<file path="src/rtl/fsm_detect_arbiter_if.sv">
// Requester/consumer bundle for fsm_detect_arbiter: per-requester request, symbol stream
// and burst flags in; grant, ready, detector and result outputs back.
interface fsm_detect_arbiter_if #(
  parameter int CNT_W = 8
);
  logic [1:0]       i_req;
  logic [1:0]       i_valid;
  logic [1:0]       i_sym0;
  logic [1:0]       i_sym1;
  logic [1:0]       i_last;
  logic [1:0]       o_gnt;
  logic             o_ready;
  logic             o_match;
  logic             o_done;
  logic             o_gid;
  logic [CNT_W-1:0] o_count;

  modport master (
    output i_req, i_valid, i_sym0, i_sym1, i_last,
    input  o_gnt, o_ready, o_match, o_done, o_gid, o_count
  );

  modport slave (
    input  i_req, i_valid, i_sym0, i_sym1, i_last,
    output o_gnt, o_ready, o_match, o_done, o_gid, o_count
  );
endinterface

</file>
<file path="src/rtl/fsm_detect_arbiter.sv">
// Round-robin shares one two-in-a-row detector between two symbol requesters; grant one cycle
// after request, o_done one cycle after the last symbol; symbols taken whenever i_valid[g] is high.
module fsm_detect_arbiter #(
  parameter int CNT_W = 8
) (
  input logic                clk,
  input logic                rstn,
  fsm_detect_arbiter_if.slave bus
);

  typedef enum logic [1:0] {IDLE, RUN, DONE} ctrl_t;
  typedef enum logic [2:0] {INIT, A0, A1, OK0, OK1} det_t;

  ctrl_t            ctrl, nxt_ctrl;
  det_t             det, nxt_det, det_step;
  logic [1:0]       gnt, nxt_gnt;
  logic             gid_cur, nxt_gid_cur;
  logic             gid_out, nxt_gid_out;
  logic             ptr, nxt_ptr;
  logic [CNT_W-1:0] count, nxt_count;

  logic       pick;
  logic       g_req, g_valid, g_last;
  logic [1:0] g_sym;

  function automatic det_t det_next(input det_t s, input logic [1:0] sym);
    det_t r;
    case (s)
      INIT:    r = sym[1] ? A1 : A0;
      A0:      r = sym[1] ? A1 : OK0;
      A1:      r = sym[1] ? OK1 : A0;
      OK0:     r = !sym[1] ? OK0 : (sym[0] ? OK1 : A1);
      OK1:     r = sym[1] ? OK1 : (sym[0] ? OK0 : A0);
      default: r = INIT;
    endcase
    return r;
  endfunction

  assign g_req    = bus.i_req[gid_cur];
  assign g_valid  = bus.i_valid[gid_cur];
  assign g_last   = bus.i_last[gid_cur];
  assign g_sym    = gid_cur ? bus.i_sym1 : bus.i_sym0;
  assign det_step = det_next(det, g_sym);
  // Pointer-favoured requester wins only if it is actually asking.
  assign pick     = bus.i_req[ptr] ? ptr : ~ptr;

  always_comb begin
    nxt_ctrl    = ctrl;
    nxt_det     = det;
    nxt_gnt     = gnt;
    nxt_gid_cur = gid_cur;
    nxt_gid_out = gid_out;
    nxt_ptr     = ptr;
    nxt_count   = count;
    case (ctrl)
      IDLE: begin
        if (|bus.i_req) begin
          nxt_gid_cur = pick;
          nxt_gnt     = pick ? 2'b10 : 2'b01;
          nxt_count   = '0;
          nxt_det     = INIT;
          nxt_ctrl    = RUN;
        end
      end
      RUN: begin
        if (!g_req) begin
          nxt_ctrl = IDLE;
          nxt_gnt  = 2'b00;
          nxt_ptr  = ~gid_cur;
        end else if (g_valid) begin
          nxt_det = det_step;
          if ((det_step == OK0 || det_step == OK1) && count != {CNT_W{1'b1}})
            nxt_count = count + CNT_W'(1);
          if (g_last) begin
            nxt_ctrl    = DONE;
            nxt_gnt     = 2'b00;
            nxt_gid_out = gid_cur;
          end
        end
      end
      DONE: begin
        nxt_ptr  = ~gid_cur;
        nxt_ctrl = IDLE;
      end
      default: begin
        nxt_ctrl = IDLE;
        nxt_gnt  = 2'b00;
      end
    endcase
  end

  always_ff @(posedge clk or negedge rstn) begin
    if (!rstn) begin
      ctrl    <= IDLE;
      det     <= INIT;
      gnt     <= 2'b00;
      gid_cur <= 1'b0;
      gid_out <= 1'b0;
      ptr     <= 1'b0;
      count   <= '0;
    end else begin
      ctrl    <= nxt_ctrl;
      det     <= nxt_det;
      gnt     <= nxt_gnt;
      gid_cur <= nxt_gid_cur;
      gid_out <= nxt_gid_out;
      ptr     <= nxt_ptr;
      count   <= nxt_count;
    end
  end

  assign bus.o_gnt   = gnt;
  assign bus.o_ready = (ctrl == RUN);
  assign bus.o_match = (det == OK0) || (det == OK1);
  assign bus.o_done  = (ctrl == DONE);
  assign bus.o_gid   = gid_out;
  assign bus.o_count = count;

endmodule

</file>
<file path="src/flat_wrapper.sv">
// flat-port wrapper written by rule: the top's interface ports become plain ports
module fsm_detect_arbiter_flat 
#(
  parameter int CNT_W = 8
)
  (clk, rstn, bus_i_req, bus_i_valid, bus_i_sym0, bus_i_sym1, bus_i_last, bus_o_gnt, bus_o_ready, bus_o_match, bus_o_done, bus_o_gid, bus_o_count);
  fsm_detect_arbiter_if #(.CNT_W(CNT_W)) bus_i ();
  input logic clk;
  input logic rstn;
  input wire logic [$bits(bus_i.i_req)-1:0] bus_i_req;
  input wire logic [$bits(bus_i.i_valid)-1:0] bus_i_valid;
  input wire logic [$bits(bus_i.i_sym0)-1:0] bus_i_sym0;
  input wire logic [$bits(bus_i.i_sym1)-1:0] bus_i_sym1;
  input wire logic [$bits(bus_i.i_last)-1:0] bus_i_last;
  output wire logic [$bits(bus_i.o_gnt)-1:0] bus_o_gnt;
  output wire logic [$bits(bus_i.o_ready)-1:0] bus_o_ready;
  output wire logic [$bits(bus_i.o_match)-1:0] bus_o_match;
  output wire logic [$bits(bus_i.o_done)-1:0] bus_o_done;
  output wire logic [$bits(bus_i.o_gid)-1:0] bus_o_gid;
  output wire logic [$bits(bus_i.o_count)-1:0] bus_o_count;
  assign bus_i.i_req = bus_i_req;
  assign bus_i.i_valid = bus_i_valid;
  assign bus_i.i_sym0 = bus_i_sym0;
  assign bus_i.i_sym1 = bus_i_sym1;
  assign bus_i.i_last = bus_i_last;
  assign bus_o_gnt = bus_i.o_gnt;
  assign bus_o_ready = bus_i.o_ready;
  assign bus_o_match = bus_i.o_match;
  assign bus_o_done = bus_i.o_done;
  assign bus_o_gid = bus_i.o_gid;
  assign bus_o_count = bus_i.o_count;
  fsm_detect_arbiter #(.CNT_W(CNT_W)) u_core (.clk(clk), .rstn(rstn), .bus(bus_i));
endmodule
</file>
<file path="config.mk">
export PLATFORM = ihp-sg13g2
export DESIGN_NAME = fsm_detect_arbiter_flat
export DESIGN_NICKNAME = d
export VERILOG_FILES = /design/src/rtl/fsm_detect_arbiter_if.sv /design/src/rtl/fsm_detect_arbiter.sv /design/src/flat_wrapper.sv
export SDC_FILE = /design/constraint.sdc
export NUM_CORES = 1
export LEC_CHECK = 0
export ABC_AREA = 1
export BUFFER_PORTS_ARGS = -buffer_cell sg13g2_buf_2
export CELL_PAD_IN_SITES_DETAIL_PLACEMENT = 0
export CELL_PAD_IN_SITES_GLOBAL_PLACEMENT = 2
export CORE_MARGIN = 22
export CORE_UTILIZATION = 33
export CTS_CLUSTER_SIZE = 6
export DETAILED_ROUTE_END_ITERATION = 8
export PLACE_DENSITY_LB_ADDON = 0.1
export SETUP_SLACK_MARGIN = 0.2
export SLEW_MARGIN = 20
export SYNTH_ARGS = -nofsm -noshare
export SYNTH_HDL_FRONTEND = slang
export SYNTH_SLANG_ARGS = --single-unit
</file>
<file path="constraint.sdc">
create_clock -name clk -period 1.2 [get_ports clk]
set_input_delay 0.36 -clock clk [delete_from_list [all_inputs] [get_ports clk]]
set_output_delay 0.36 -clock clk [all_outputs]
set_load 0.005 [all_outputs]
</file>
# After elaboration in Yosys (flattened, before gate mapping)
# Cells that the tools add are included.
# totals
out_inout_bits,14
ff_bits,18
wordCells,84
# classes
n_bitwise,3
n_reduce_logical,15
n_mux,40
n_addsub,1
n_eq_ne,16
order_cmp,2
# ops
op,count
$mux 8,4
$mux 2,12
$mux 3,7
$pmux 8 s2,1
$pmux 3 s5,1
$reduce_and 4->1,3
$mux 1,11
$eq 3x2->1 const B,3
$add 8x1->8 const B,1
$ne 2x1->1 const B,4
$ne 8x8->1 const B,1
$eq 3x3->1 const B,2
$ne 3x3->1 const B,2
$pmux 2 s3,1
$pmux 3 s2,1
$reduce_and 5->1,1
$lt 1x2->1 const B,2
$pmux 2 s2,1
$reduce_and 2->1,2
$reduce_bool 2->1,2
$eq 3x1->1 const B,1
$logic_not 3->1,1
$not 1->1,3
$reduce_and 3->1,1
other kinds (8),9

# Logic depth before layout (Yosys ltp)
# Gate-level depths: netlist of the first run.
# logic_depth
depth_word,11
depth_mapped,14
ltp_nobuf,13

# Least setup slack after synthesis of the first run
# No wires, ideal clock.
# synth_path
path_type,in2reg
start,input port bus_i_sym1[1]
end,register u_core.count[1] (netlist: u_core.bus.o_count[1])
t_arrival_ns,1.008
path_slack_ns,0.074
required_time_ns,1.082
stages,11
cell_sequence,nand2_1 > nand2_2 > o21ai_1 > nand2_1 > nand2_1 > nand2_1 > nand2_2 > nand2_2 > nand2_2 > nand2_1 > nand2_1
# synth_between
elab_chain_len,8
# synth_lines
element,line,source
start: declaration,flat_wrapper.sv:13,input wire logic [$bits(bus_i.i_sym1)-1:0] bus_i_sym1;
$mux 2 *,fsm_detect_arbiter.sv:42,assign g_sym = gid_cur ? bus.i_sym1 : bus.i_sym0;
"$mux 3, or another cell as far along",fsm_detect_arbiter.sv:33,OK1: r = sym[1] ? OK1 : (sym[0] ? OK0 : A0);
$pmux 3 s5 *,fsm_detect_arbiter.sv:28,case (s)
$eq 3x2->1 or $eq 3x3->1 (tied branches),fsm_detect_arbiter.sv:72,if ((det_step == OK0 || det_step == OK1) && count != {CNT_W{1'b1}})
$logic_or 1x1->1 *,fsm_detect_arbiter.sv:72,
$logic_and 1x1->1 *,fsm_detect_arbiter.sv:72,
$ne 2x1->1 (no line) *,--,
$reduce_and 5->1 (no line) *,--,
end signal: assignment,fsm_detect_arbiter.sv:108,count <= nxt_count;
end: declaration,fsm_detect_arbiter.sv:20,"logic [CNT_W-1:0] count, nxt_count;"
# Mark *: on every way between the ends. The rest lies on a longest branch, timed or not.
# A chain may end at the register's enable or synchronous reset.

# Worst setup path in the final report of the first run
# layout_path
start,register u_core.gid_cur
end,register u_core.det[1]
# layout_between
elab_chain_len,7
# layout_lines
element,line,source
start: declaration,fsm_detect_arbiter.sv:17,"logic gid_cur, nxt_gid_cur;"
start signal: assignment,fsm_detect_arbiter.sv:105,gid_cur <= nxt_gid_cur;
$mux 2,fsm_detect_arbiter.sv:42,
$mux 2 or $mux 3 (tied branches),"fsm_detect_arbiter.sv:33, fsm_detect_arbiter.sv:32",
$mux 3 (on tied branches),"fsm_detect_arbiter.sv:33, fsm_detect_arbiter.sv:32",
$pmux 3 s5,fsm_detect_arbiter.sv:28,
$mux 3,fsm_detect_arbiter.sv:70,end else if (g_valid) begin
$mux 3,fsm_detect_arbiter.sv:66,if (!g_req) begin
$pmux 3 s2,fsm_detect_arbiter.sv:55,case (ctrl)
end signal: assignment,fsm_detect_arbiter.sv:103,det <= nxt_det;
end: declaration,fsm_detect_arbiter.sv:15,"det_t det, nxt_det, det_step;"
# Parallel ways exist; a longest one is shown, timed or not. The select of a mux whose other input is x is not followed.

==> metrics.csv, run 1 <==
metric;value;unit
outcome;finished, final reports clean;
# fillers;380;
area of the multi-input gates;1080;sq um
commonest non-fill, non-tap cell in the layout;buf_1;
vias in the first global route;1201;
Syn-to-layout area delta;47.34;%
DRC violations left;0;
wire length on Metal4;162;um
most frequent cells in the layout;buf_1 (45), buf_2 (36), nand2_2 (32), nand2_1 (16);
crit path launch type;flop;
Unique masters post-synth;20;
reported max-cap violation count;0;
vias per cell;4.979;
global-route wire length before repair;6940;um
RD Place Congestion;0.4901;
switch share;33.67;%
clk sinks;18;
Worst EP arrival;1.23;ns
crit path capture type;flop;
Initial Util;33.91;%
Core Area;5842;sq um
Cell Count, Final, Fillers Out;241;
Ys Warns;1;
Slew headroom;91.93;%
sequential share of power;40.1;%
CTS root buffer;buf_4;
Synthesized Nets;164;
final setup vio count;0;
pin count of the biggest net entering global routing;9;
register area share after synthesis;44.51;%
Worst Path Required;1.26;ns
FF+latch area;894.5;sq um
TritonCTS buffer count;5;
H-tree depth;2;
diode count;0;
Metal2 WL;2545;um
share of the clock period used by the worst path;97.55;%
Netlist Area Pre-Place;1981;sq um
gr ovfl total;0;
Synth area leader;dfrbpq_1;
Clock Latency Late Sink;0.18;ns
flops & latches, synth;18;
Fin. Hold Viols;0;
die span in x;121.5;um
setup TNS;0;ns
Comb power frac;49.4;%
WL final;4551;um
Routed Antenna Nets;0;
unrepaired setup endpoints after global routing;true;
dpl ws;-0.08439;ns
pins over their fanout limit;0;
Routed WL per cell;18.88;um
share of the synthesized area in the top cell type;44.51;%
Clk network pwr share;10.4;%
Worst-Margin Slew;0.2024;ns
Power per Cell Area;977.0;nW/um^2
Mean Syn Cell Area;13.04;sq um
Clock Path Buffers;2;
Worst R2R Setup Slack;0.03;ns
Die Y;121.5;um
max-slew violation count;0;
vias;1200;
Cells after DPL;201;
Placement Cell Area;2411;sq um
Area contributors post-synth;dfrbpq_1 (45%), nand2_1 (14%), nor2_1 (6.6%);
Internal;0.001892;W
clock transition at the registers of the reported paths;0.04;ns
cells after synthesis;152;
antenna violations before repair;0;
Die ar.;14760;sq um
crit-path max FO;6;
Crit Path Category;reg2reg;
Total GRT Usage;4.359;%
Top Ports;26;
Hold Crit Class;reg2reg;
IO buf count;25;
Initial DRC Count;69;
CTS Hold Buffers Added;0;
min cycle time layout;1.171;ns
static leakage;193.5;nW
CTS tree;done;
hpwl dp;3209;um
Design Area, Final;2919;sq um
Tap Cells;0;
drt pass-1 iters;4;
fmax;0.8543;GHz
layout cell share with drive strength beyond 1;43.57;%
Worst Skew;0.002843;ns
std cell rows;20;
Switching Power;0.0009602;W
Max rail drop VDD;8.029;mV
Metal3 wire len;1843;um
Final WS setup;0.02939;ns
nets;253;
-- layer usage --
layer   share of wire, %  track usage, %  vias up
Metal1                 -               -      674
Metal2                56           11.24      502
Metal3                40           6.779       24
Metal4               3.6               0        0
Metal5                 0               0        -
-- sequential cells by signal, indices dropped and copies added (netlist names) --
signal              count
u_core.bus.o_gnt        2
u_core.gid_cur          1
u_core.bus.o_count      8
u_core.ptr              1
u_core.bus.o_gid        1
u_core.det              3
u_core.ctrl             2
-- path summary, 6_finish.rpt --
path	from	endpoint	cells past startpoint
max	u_core.gid_cur	u_core.det[1]	13
min	u_core.bus.o_count[2]	u_core.bus.o_count[2]	2
max reg2reg	u_core.gid_cur	u_core.det[1]	13
min reg2reg	u_core.bus.o_count[2]	u_core.bus.o_count[2]	2
max in group asynchronous	rstn	u_core.ctrl[0]	2
min in group asynchronous	rstn	u_core.bus.o_count[6]	1
-- repair_timing --
item | in CTS | in global routing
setup endpoints to repair | 19 | 20
gates cloned | 0 | 0
pin swaps | 7 | 13
resized for setup | 11 | 36
setup buffers | 20 | 13
-- cells in the mapped netlist --
cell type / n
a21oi_1: 6
a22oi_1: 1
buf_2: 1
buf_8: 1
dfrbpq_1: 18
inv_1: 17
inv_2: 1
inv_4: 1
nand2_1: 39
nand2_2: 9
nand2b_1: 3
nand3_1: 11
nand3b_1: 1
nor2_1: 18
nor2_2: 1
nor2b_1: 1
nor2b_2: 3
nor3_1: 7
o21ai_1: 12
or2_1: 1
-- through the flow --
stage | power, W | hold slack, ns | util [%]
floorplan | 0.001697 | 0.2842 | -
global placement | 0.002079 | 0.2905 | 41.27
detailed placement | 0.002091 | 0.2940 | 41.27
CTS | 0.002593 | 0.3001 | 45.90
global route | 0.003054 | 0.3204 | 49.97
finish | 0.002852 | 0.2975 | 49.97
-- worst max-delay path, cell delays in order, from the launching register on --
cell and delay [ns]:
dfrbpq_2 0.23, buf_8 0.09, nand2_2 0.03, nand2_2 0.07
nand2_2 0.05, nand3_1 0.10, nand2_2 0.07, buf_1 0.08
buf_2 0.07, buf_1 0.06, buf_1 0.06, buf_1 0.06
nand2_1 0.05, o21ai_1 0.04
-- final cells by class --
type / count / share of cell area, %
clock inverters: 2 / 0.3729
inverters: 19 / 4.723
repair buffers: 84 / 24.80
clock buffers: 5 / 2.486
multi-input cells: 113 / 36.98
flip-flops and latches: 18 / 30.64
-- power by group through the flow --
stage,combinational [W],clock [W],sequential [W]
after floorplan,0.000588,0,0.00111
after global placement,0.000953,0,0.00113
after detailed placement,0.000963,0,0.00113
after CTS,0.00116,0.000308,0.00112
after global routing,0.00156,0.000333,0.00116
final,0.00141,0.000298,0.00114
-- cell families after synthesis --
kind of cell	after synthesis	share of synthesized area, %
buffers and inverters	21	7.235
DFF	18	44.51
and+or+nand+nor	94	39.47
AOI/OAI and AO/OA	19	8.789
Note: power is estimated with default switching activity, not from simulation.
==> run 2: changes to the inputs <==
--- a/config.mk
+++ b/config.mk
@@ -13,7 +13,9 @@
 export CORE_UTILIZATION = 33
 export CTS_CLUSTER_SIZE = 6
 export DETAILED_ROUTE_END_ITERATION = 8
+export MAX_ROUTING_LAYER = Metal4
 export PLACE_DENSITY_LB_ADDON = 0.1
+export RECOVER_POWER = 50
 export SETUP_SLACK_MARGIN = 0.2
 export SLEW_MARGIN = 20
 export SYNTH_ARGS = -nofsm -noshare
==> run 2 against run 1 <==
Compared with the run above:
- routed wire length grew 0.20%
- worst setup slack lost 0.0050 ns
- non-clock buffer count is the same
- via count grew 1.5%
- clock skew is essentially flat
- maximum frequency shrank 0.43%
- flip-flop and latch count is the same
- count of clock-buffer cells in the layout is the same
- cell count is the same
- largest cell class unchanged
==> metrics.csv, run 2 (same netlist as run 1, synthesis figures left out) <==
metric;value;unit;change
outcome;finished, final reports clean;;unchanged
static leakage;193.2;nW;was 193.5 nW
max-slew violation count;0;;unchanged
share of the clock period used by the worst path;97.97;%;was 97.55%
crit-path max FO;6;;unchanged
Clock Latency Late Sink;0.18;ns;about the same
dpl ws;-0.08439;ns;unchanged
Die Y;121.5;um;unchanged
final setup vio count;0;;unchanged
CTS root buffer;buf_4;;unchanged
CP max stage cell;dfrbpq_2;;unchanged
Worst EP arrival;1.23;ns;about the same
Worst Path Required;1.26;ns;about the same
Clock Path Buffers;2;;unchanged
fin util;49.84;%;was 49.97%
Final WS setup;0.02439;ns;was 0.02939 ns
H-tree depth;2;;unchanged
die span in x;121.5;um;unchanged
Critical Path Max Stage Delay;0.23;ns;about the same
vias per cell;5.054;;was 4.979
Top Ports;26;;unchanged
CTS Hold Buffers Added;0;;unchanged
RD Place Congestion;0.6034;;was 0.4901
Power per Cell Area;978.4;nW/um^2;was 977.0 nW/um^2
hpwl dp;3209;um;unchanged
DRC violations left;0;;unchanged
antenna violations before repair;0;;unchanged
WL final;4560;um;was 4551 um
pin count of the biggest net entering global routing;9;;unchanged
crit path launch type;flop;;unchanged
worst hold slack;0.2980;ns;was 0.2975 ns
Max rail drop VDD;8.047;mV;was 8.029 mV
Die ar.;14760;sq um;unchanged
Tap Cells;0;;unchanged
layout cell share with drive strength beyond 1;41.91;%;was 43.57%
min cycle time layout;1.176;ns;was 1.171 ns
vias in the first global route;1211;;was 1201
gr ovfl total;0;;unchanged
vias;1218;;was 1200
fmax;0.8506;GHz;was 0.8543 GHz
global-route wire length before repair;6955;um;was 6940 um
commonest non-fill, non-tap cell in the layout;buf_1;;unchanged
clock transition at the registers of the reported paths;0.04;ns;about the same
Initial DRC Count;68;;was 69
Slew headroom;91.11;%;was 91.93%
pins over their fanout limit;0;;unchanged
clk sinks;18;;unchanged
std cell rows;20;;unchanged
nets;253;;unchanged
drt pass-1 iters;4;;unchanged
Initial Util;33.91;%;unchanged
Core Area;5842;sq um;unchanged
IO buf count;25;;unchanged
Syn-to-layout area delta;46.98;%;was 47.34%
Routed Antenna Nets;0;;unchanged
Worst Skew;0.002668;ns;was 0.002843 ns
diode count;0;;unchanged
critical path buffer and inverter count;6;;unchanged
family with the most delay on the worst path;buffers and inverters;;unchanged
most frequent cells in the layout;buf_1 (49), nand2_2 (32), buf_2 (32), nand2_1 (16);;was buf_1 (45), buf_2 (36), nand2_2 (32), nand2_1 (16)
Total GRT Usage;6.096;%;was 4.359%
TritonCTS buffer count;5;;unchanged
critical-path cell list;buf_8, nand2_2, nand2_2, nand2_2, nand3_1, nand2_2, buf_1, buf_2, buf_1, buf_1, buf_1, nand2_1, o21ai_1;;unchanged
Hold Crit Class;reg2reg;;unchanged
crit path capture type;flop;;unchanged
unrepaired setup endpoints after global routing;true;;unchanged
Worst-Margin Slew;0.2229;ns;was 0.2024 ns
Largest register FFs;8;;unchanged
Routed WL per cell;18.92;um;was 18.88 um
reported max-cap violation count;0;;unchanged
CTS tree;done;;unchanged
Crit Path Category;reg2reg;;unchanged
Fin. Hold Viols;0;;unchanged
-- run 2: cell count changes in the layout (fill, tap and decap cells not counted) --
cell   change
buf_1      +4
buf_2      -4
-- run 2: metrics by stage --
step / std cells / area [sq um] / TNS, ns / total power, W
6_report: 241 / 2912 / 0 / 0.002849
5_1_grt: 241 / 2912 / -0.5729 / 0.003049
4_1_cts: 228 / 2682 / 0 / 0.002593
3_5_place_dp: 201 / 2411 / -0.6827 / 0.002091
3_3_place_gp: 201 / 2411 / -0.5155 / 0.002079
2_1_floorplan: 152 / 2016 / 0 / 0.001697
-- run 2: worst paths after layout --
kind / startpoint / end / slack [ns] / cells after the start
max in group asynchronous: rstn / u_core.det[0] / 0.46 / 2
min in group asynchronous: rstn / u_core.bus.o_count[6] / 0.44 / 1
hold / removal: u_core.bus.o_count[2] / u_core.bus.o_count[2] / 0.30 / 2
setup / recovery: u_core.gid_cur / u_core.det[1] / 0.02 / 13
setup reg to reg: u_core.gid_cur / u_core.det[1] / 0.02 / 13
hold reg to reg: u_core.bus.o_count[2] / u_core.bus.o_count[2] / 0.30 / 2
-- run 2: worst register-to-register path, stage delays in order (launching register included) --
cell and delay, ns:
dfrbpq_2 0.23, buf_8 0.09, nand2_2 0.03, nand2_2 0.07, nand2_2 0.05, nand3_1 0.10
nand2_2 0.07, buf_1 0.08, buf_2 0.07, buf_1 0.06, buf_1 0.06, buf_1 0.06
nand2_1 0.05, o21ai_1 0.04
-- run 2: area by class of cell --
cell class | instances | area, sq um
Clock buffer | 5 | 72.58
Clock inverter | 2 | 10.89
Fill cell | 384 | 2930
Inverter | 19 | 137.9
Multi-Input combinational cell | 113 | 1080
Sequential cell | 18 | 894.5
Timing Repair Buffer | 84 | 716.7
-- run 2: routing by layer --
layer | wire, um | vias to the layer above | part of all wire [%] | global-route usage [%]
Metal4 | 173 | 0 | 3.8 | 0
Metal2 | 2540 | 513 | 56 | 11.27
Metal5 | 0 | - | 0 | -
Metal1 | - | 675 | - | -
Metal3 | 1846 | 30 | 40 | 6.779
-- run 2: what timing repair did --
item | 4_1_cts | 5_1_grt
pin swaps | 7 | 13
gates cloned | 0 | 0
setup buffers | 20 | 13
endpoints found under the setup margin | 19 | 20
resized for setup | 11 | 36
-- run 2: power by group --
part | switching (W) | total, W | internal (W)
registers | 0.0000899 | 0.00114 | 0.00105
clock network | 0.000140 | 0.000298 | 0.000158
logic | 0.000733 | 0.00141 | 0.000675
==> run 3: changes to the inputs <==
==> constraint.sdc (replaced) <==
create_clock -name clk -period 1.2 [get_ports clk]
set_input_delay 0.12 -clock clk [delete_from_list [all_inputs] [get_ports clk]]
set_output_delay 0.12 -clock clk [all_outputs]
set_load 0.005 [all_outputs]
==> run 3 against run 2 <==
Compared with the run above:
- clock power grew 6%
- routed wire length down 6.1%
- sequential share of layout area is 2.8 points higher
- sequential power about the same
- largest power group is now registers
- count of clock-buffer cells in the layout rose by 1
==> metrics.csv, run 3 (same netlist as run 1, synthesis figures left out) <==
metric;value;unit;change
antenna violations before repair;0;;unchanged
Core Area;5842;sq um;unchanged
unrepaired setup endpoints after global routing;true;;unchanged
FF+latch area;894.5;sq um;unchanged
CP max stage cell;dfrbpq_2;;unchanged
Worst Skew;0.006372;ns;was 0.002668 ns
vias per cell;5.054;;about the same
fmax;0.8658;GHz;was 0.8506 GHz
Max rail drop VDD;13.17;mV;was 8.047 mV
Largest register FFs;8;;unchanged
Top Ports;26;;unchanged
static leakage;208.1;nW;was 193.2 nW
FF-to-FF Start;u_core.gid_cur;;unchanged
Worst Path Required;1.27;ns;was 1.26 ns
Die Y;121.5;um;unchanged
global-route wire length before repair;6825;um;was 6955 um
TritonCTS buffer count;5;;unchanged
RD Place Congestion;0.6204;;was 0.6034
DRC violations left;0;;unchanged
share of the clock period used by the worst path;96.25;%;was 97.97%
Pwr Total;0.002595;W;was 0.002849 W
Syn-to-layout area delta;34.52;%;was 46.98%
pins over their fanout limit;0;;unchanged
Crit Path Category;reg2reg;;unchanged
most frequent cells in the layout;buf_1 (34), buf_2 (32), nand2_1 (27), nand2_2 (21), inv_1 (16);;was buf_1 (49), nand2_2 (32), buf_2 (32), nand2_1 (16)
WL final;4281;um;was 4560 um
Die ar.;14760;sq um;unchanged
CTS tree;done;;unchanged
outcome;finished, final reports clean;;unchanged
min cycle time layout;1.155;ns;was 1.176 ns
Worst EP arrival;1.23;ns;about the same
Initial DRC Count;56;;was 68
Tap Cells;0;;unchanged
Total GRT Usage;5.996;%;was 6.096%
Hold Crit Class;in2async;;was reg2reg
Routed Antenna Nets;0;;unchanged
CTS Hold Buffers Added;0;;unchanged
std cell rows;20;;unchanged
critical-path cell list;inv_4, nand2_2, nand2_2, o21ai_1, nand2_2, buf_1, buf_1, buf_2, buf_2, buf_2, nand2_1, o21ai_1;;was buf_8, nand2_2, nand2_2, nand2_2, nand3_1, nand2_2, buf_1, buf_2, buf_1, buf_1, buf_1, nand2_1, o21ai_1
die span in x;121.5;um;unchanged
crit-path max FO;8;;was 6
Crit. Startpoint;u_core.gid_cur;;unchanged
clk sinks;18;;unchanged
dpl ws;0.005220;ns;was -0.08439 ns
Critical Path Max Stage Delay;0.24;ns;was 0.23 ns
Slew headroom;91.07;%;was 91.11%
Clock Path Buffers;2;;unchanged
reported max-cap violation count;0;;unchanged
vias;1132;;was 1218
wire length on Metal4;112;um;was 173 um
H-tree depth;2;;unchanged
max-slew violation count;0;;unchanged
vias in the first global route;1176;;was 1211
crit path capture type;flop;;unchanged
hpwl dp;3184;um;was 3209 um
nets;235;;was 253
gr ovfl total;0;;unchanged
clock transition at the registers of the reported paths;0.04;ns;about the same
Worst-Margin Slew;0.2239;ns;was 0.2229 ns
# fillers;382;;was 384
final setup vio count;0;;unchanged
diode count;0;;unchanged
Metal2 WL;2337;um;was 2540 um
Power per Cell Area;973.6;nW/um^2;was 978.4 nW/um^2
Fin. Hold Viols;0;;unchanged
Clock Latency Late Sink;0.19;ns;was 0.18 ns
pin count of the biggest net entering global routing;9;;unchanged
CTS root buffer;buf_4;;unchanged
drt pass-1 iters;4;;unchanged
commonest non-fill, non-tap cell in the layout;buf_1;;unchanged
Routed WL per cell;19.11;um;was 18.92 um
Final WS setup;0.04496;ns;was 0.02439 ns
area of the multi-input gates;1020;sq um;was 1080 sq um
crit path launch type;flop;;unchanged
IO buf count;25;;unchanged
Initial Util;33.91;%;unchanged
layout cell share with drive strength beyond 1;35.71;%;was 41.91%
Metal3 wire len;1830;um;was 1846 um
-- run 3: changes by cell type in the layout (fill, tap and decap cells not counted), moves of 2 or more --
| cell | change |
|---|---|
| buf_1 | -15 |
| buf_8 | -3 |
| inv_1 | +4 |
| inv_2 | -2 |
| nand2_1 | +11 |
| nand2_2 | -11 |
| nor2_1 | +2 |
| nor2_2 | -2 |
-- run 3: metrics by stage --
stage / hold slack, ns / util [%] / cell area [sq um] / setup TNS, ns / cells
after floorplan: 0.2170 / - / 1987 / 0 / 152
after global placement: 0.2904 / 39.10 / 2284 / 0 / 189
after detailed placement: 0.2921 / 39.10 / 2284 / 0 / 189
after CTS: 0.1264 / 43.70 / 2553 / 0 / 217
after global routing: 0.1771 / 45.62 / 2665 / -0.4032 / 224
final: 0.1725 / 45.62 / 2665 / 0 / 224
-- run 3: final timing paths --
kind / endpoint / slack (ns) / depth (start not counted)
worst max-delay path: u_core.det[1] / 0.04 / 12
worst min-delay path: u_core.bus.o_count[7] / 0.17 / 1
worst max register to register: u_core.det[1] / 0.04 / 12
worst min register to register: u_core.bus.o_gnt[0] / 0.30 / 2
max in group asynchronous: u_core.bus.o_count[4] / 0.73 / 2
min in group clk: u_core.ctrl[0] / 0.20 / 3
-- run 3: area by class of cell --
type / count / area share [%]
inverters: 19 / 4.357
clock inverters: 2 / 0.4084
multi-input cells: 113 / 38.26
flip-flops and latches: 18 / 33.56
repair buffers: 66 / 20.42
clock buffers: 6 / 2.995
-- run 3: repair_timing --
action | CTS | global route
endpoints found under the setup margin | 15 | 18
setup buffers | 20 | 7
pin swaps | 6 | 11
resized for setup | 13 | 22
-- run 3: routing by layer --
metal / vias to the layer above / track usage, % / share of wire, %
Metal3: 22 / 6.630 / 43
Metal2: 469 / 11.14 / 55
Metal1: 641 / - / -
Metal4: 0 / 0 / 2.6
Metal5: - / - / 0
-- run 3: worst max-delay path: cells and delay by family (launching register included) --
kind                   cells  cell delay (ns)
AO/OA/AOI/OAI              2             0.16
flip-flops                 1             0.24
AND/OR/NAND/NOR            4             0.21
buffers and inverters      6             0.40
-- run 3: report_power, final --
group | total, W | switching (W) | internal (W)
registers | 0.00114 | 0.0000915 | 0.00105
logic | 0.00113 | 0.000628 | 0.000507
clock network | 0.000317 | 0.000149 | 0.000167
total | 0.00260 | 0.000869 | 0.00173
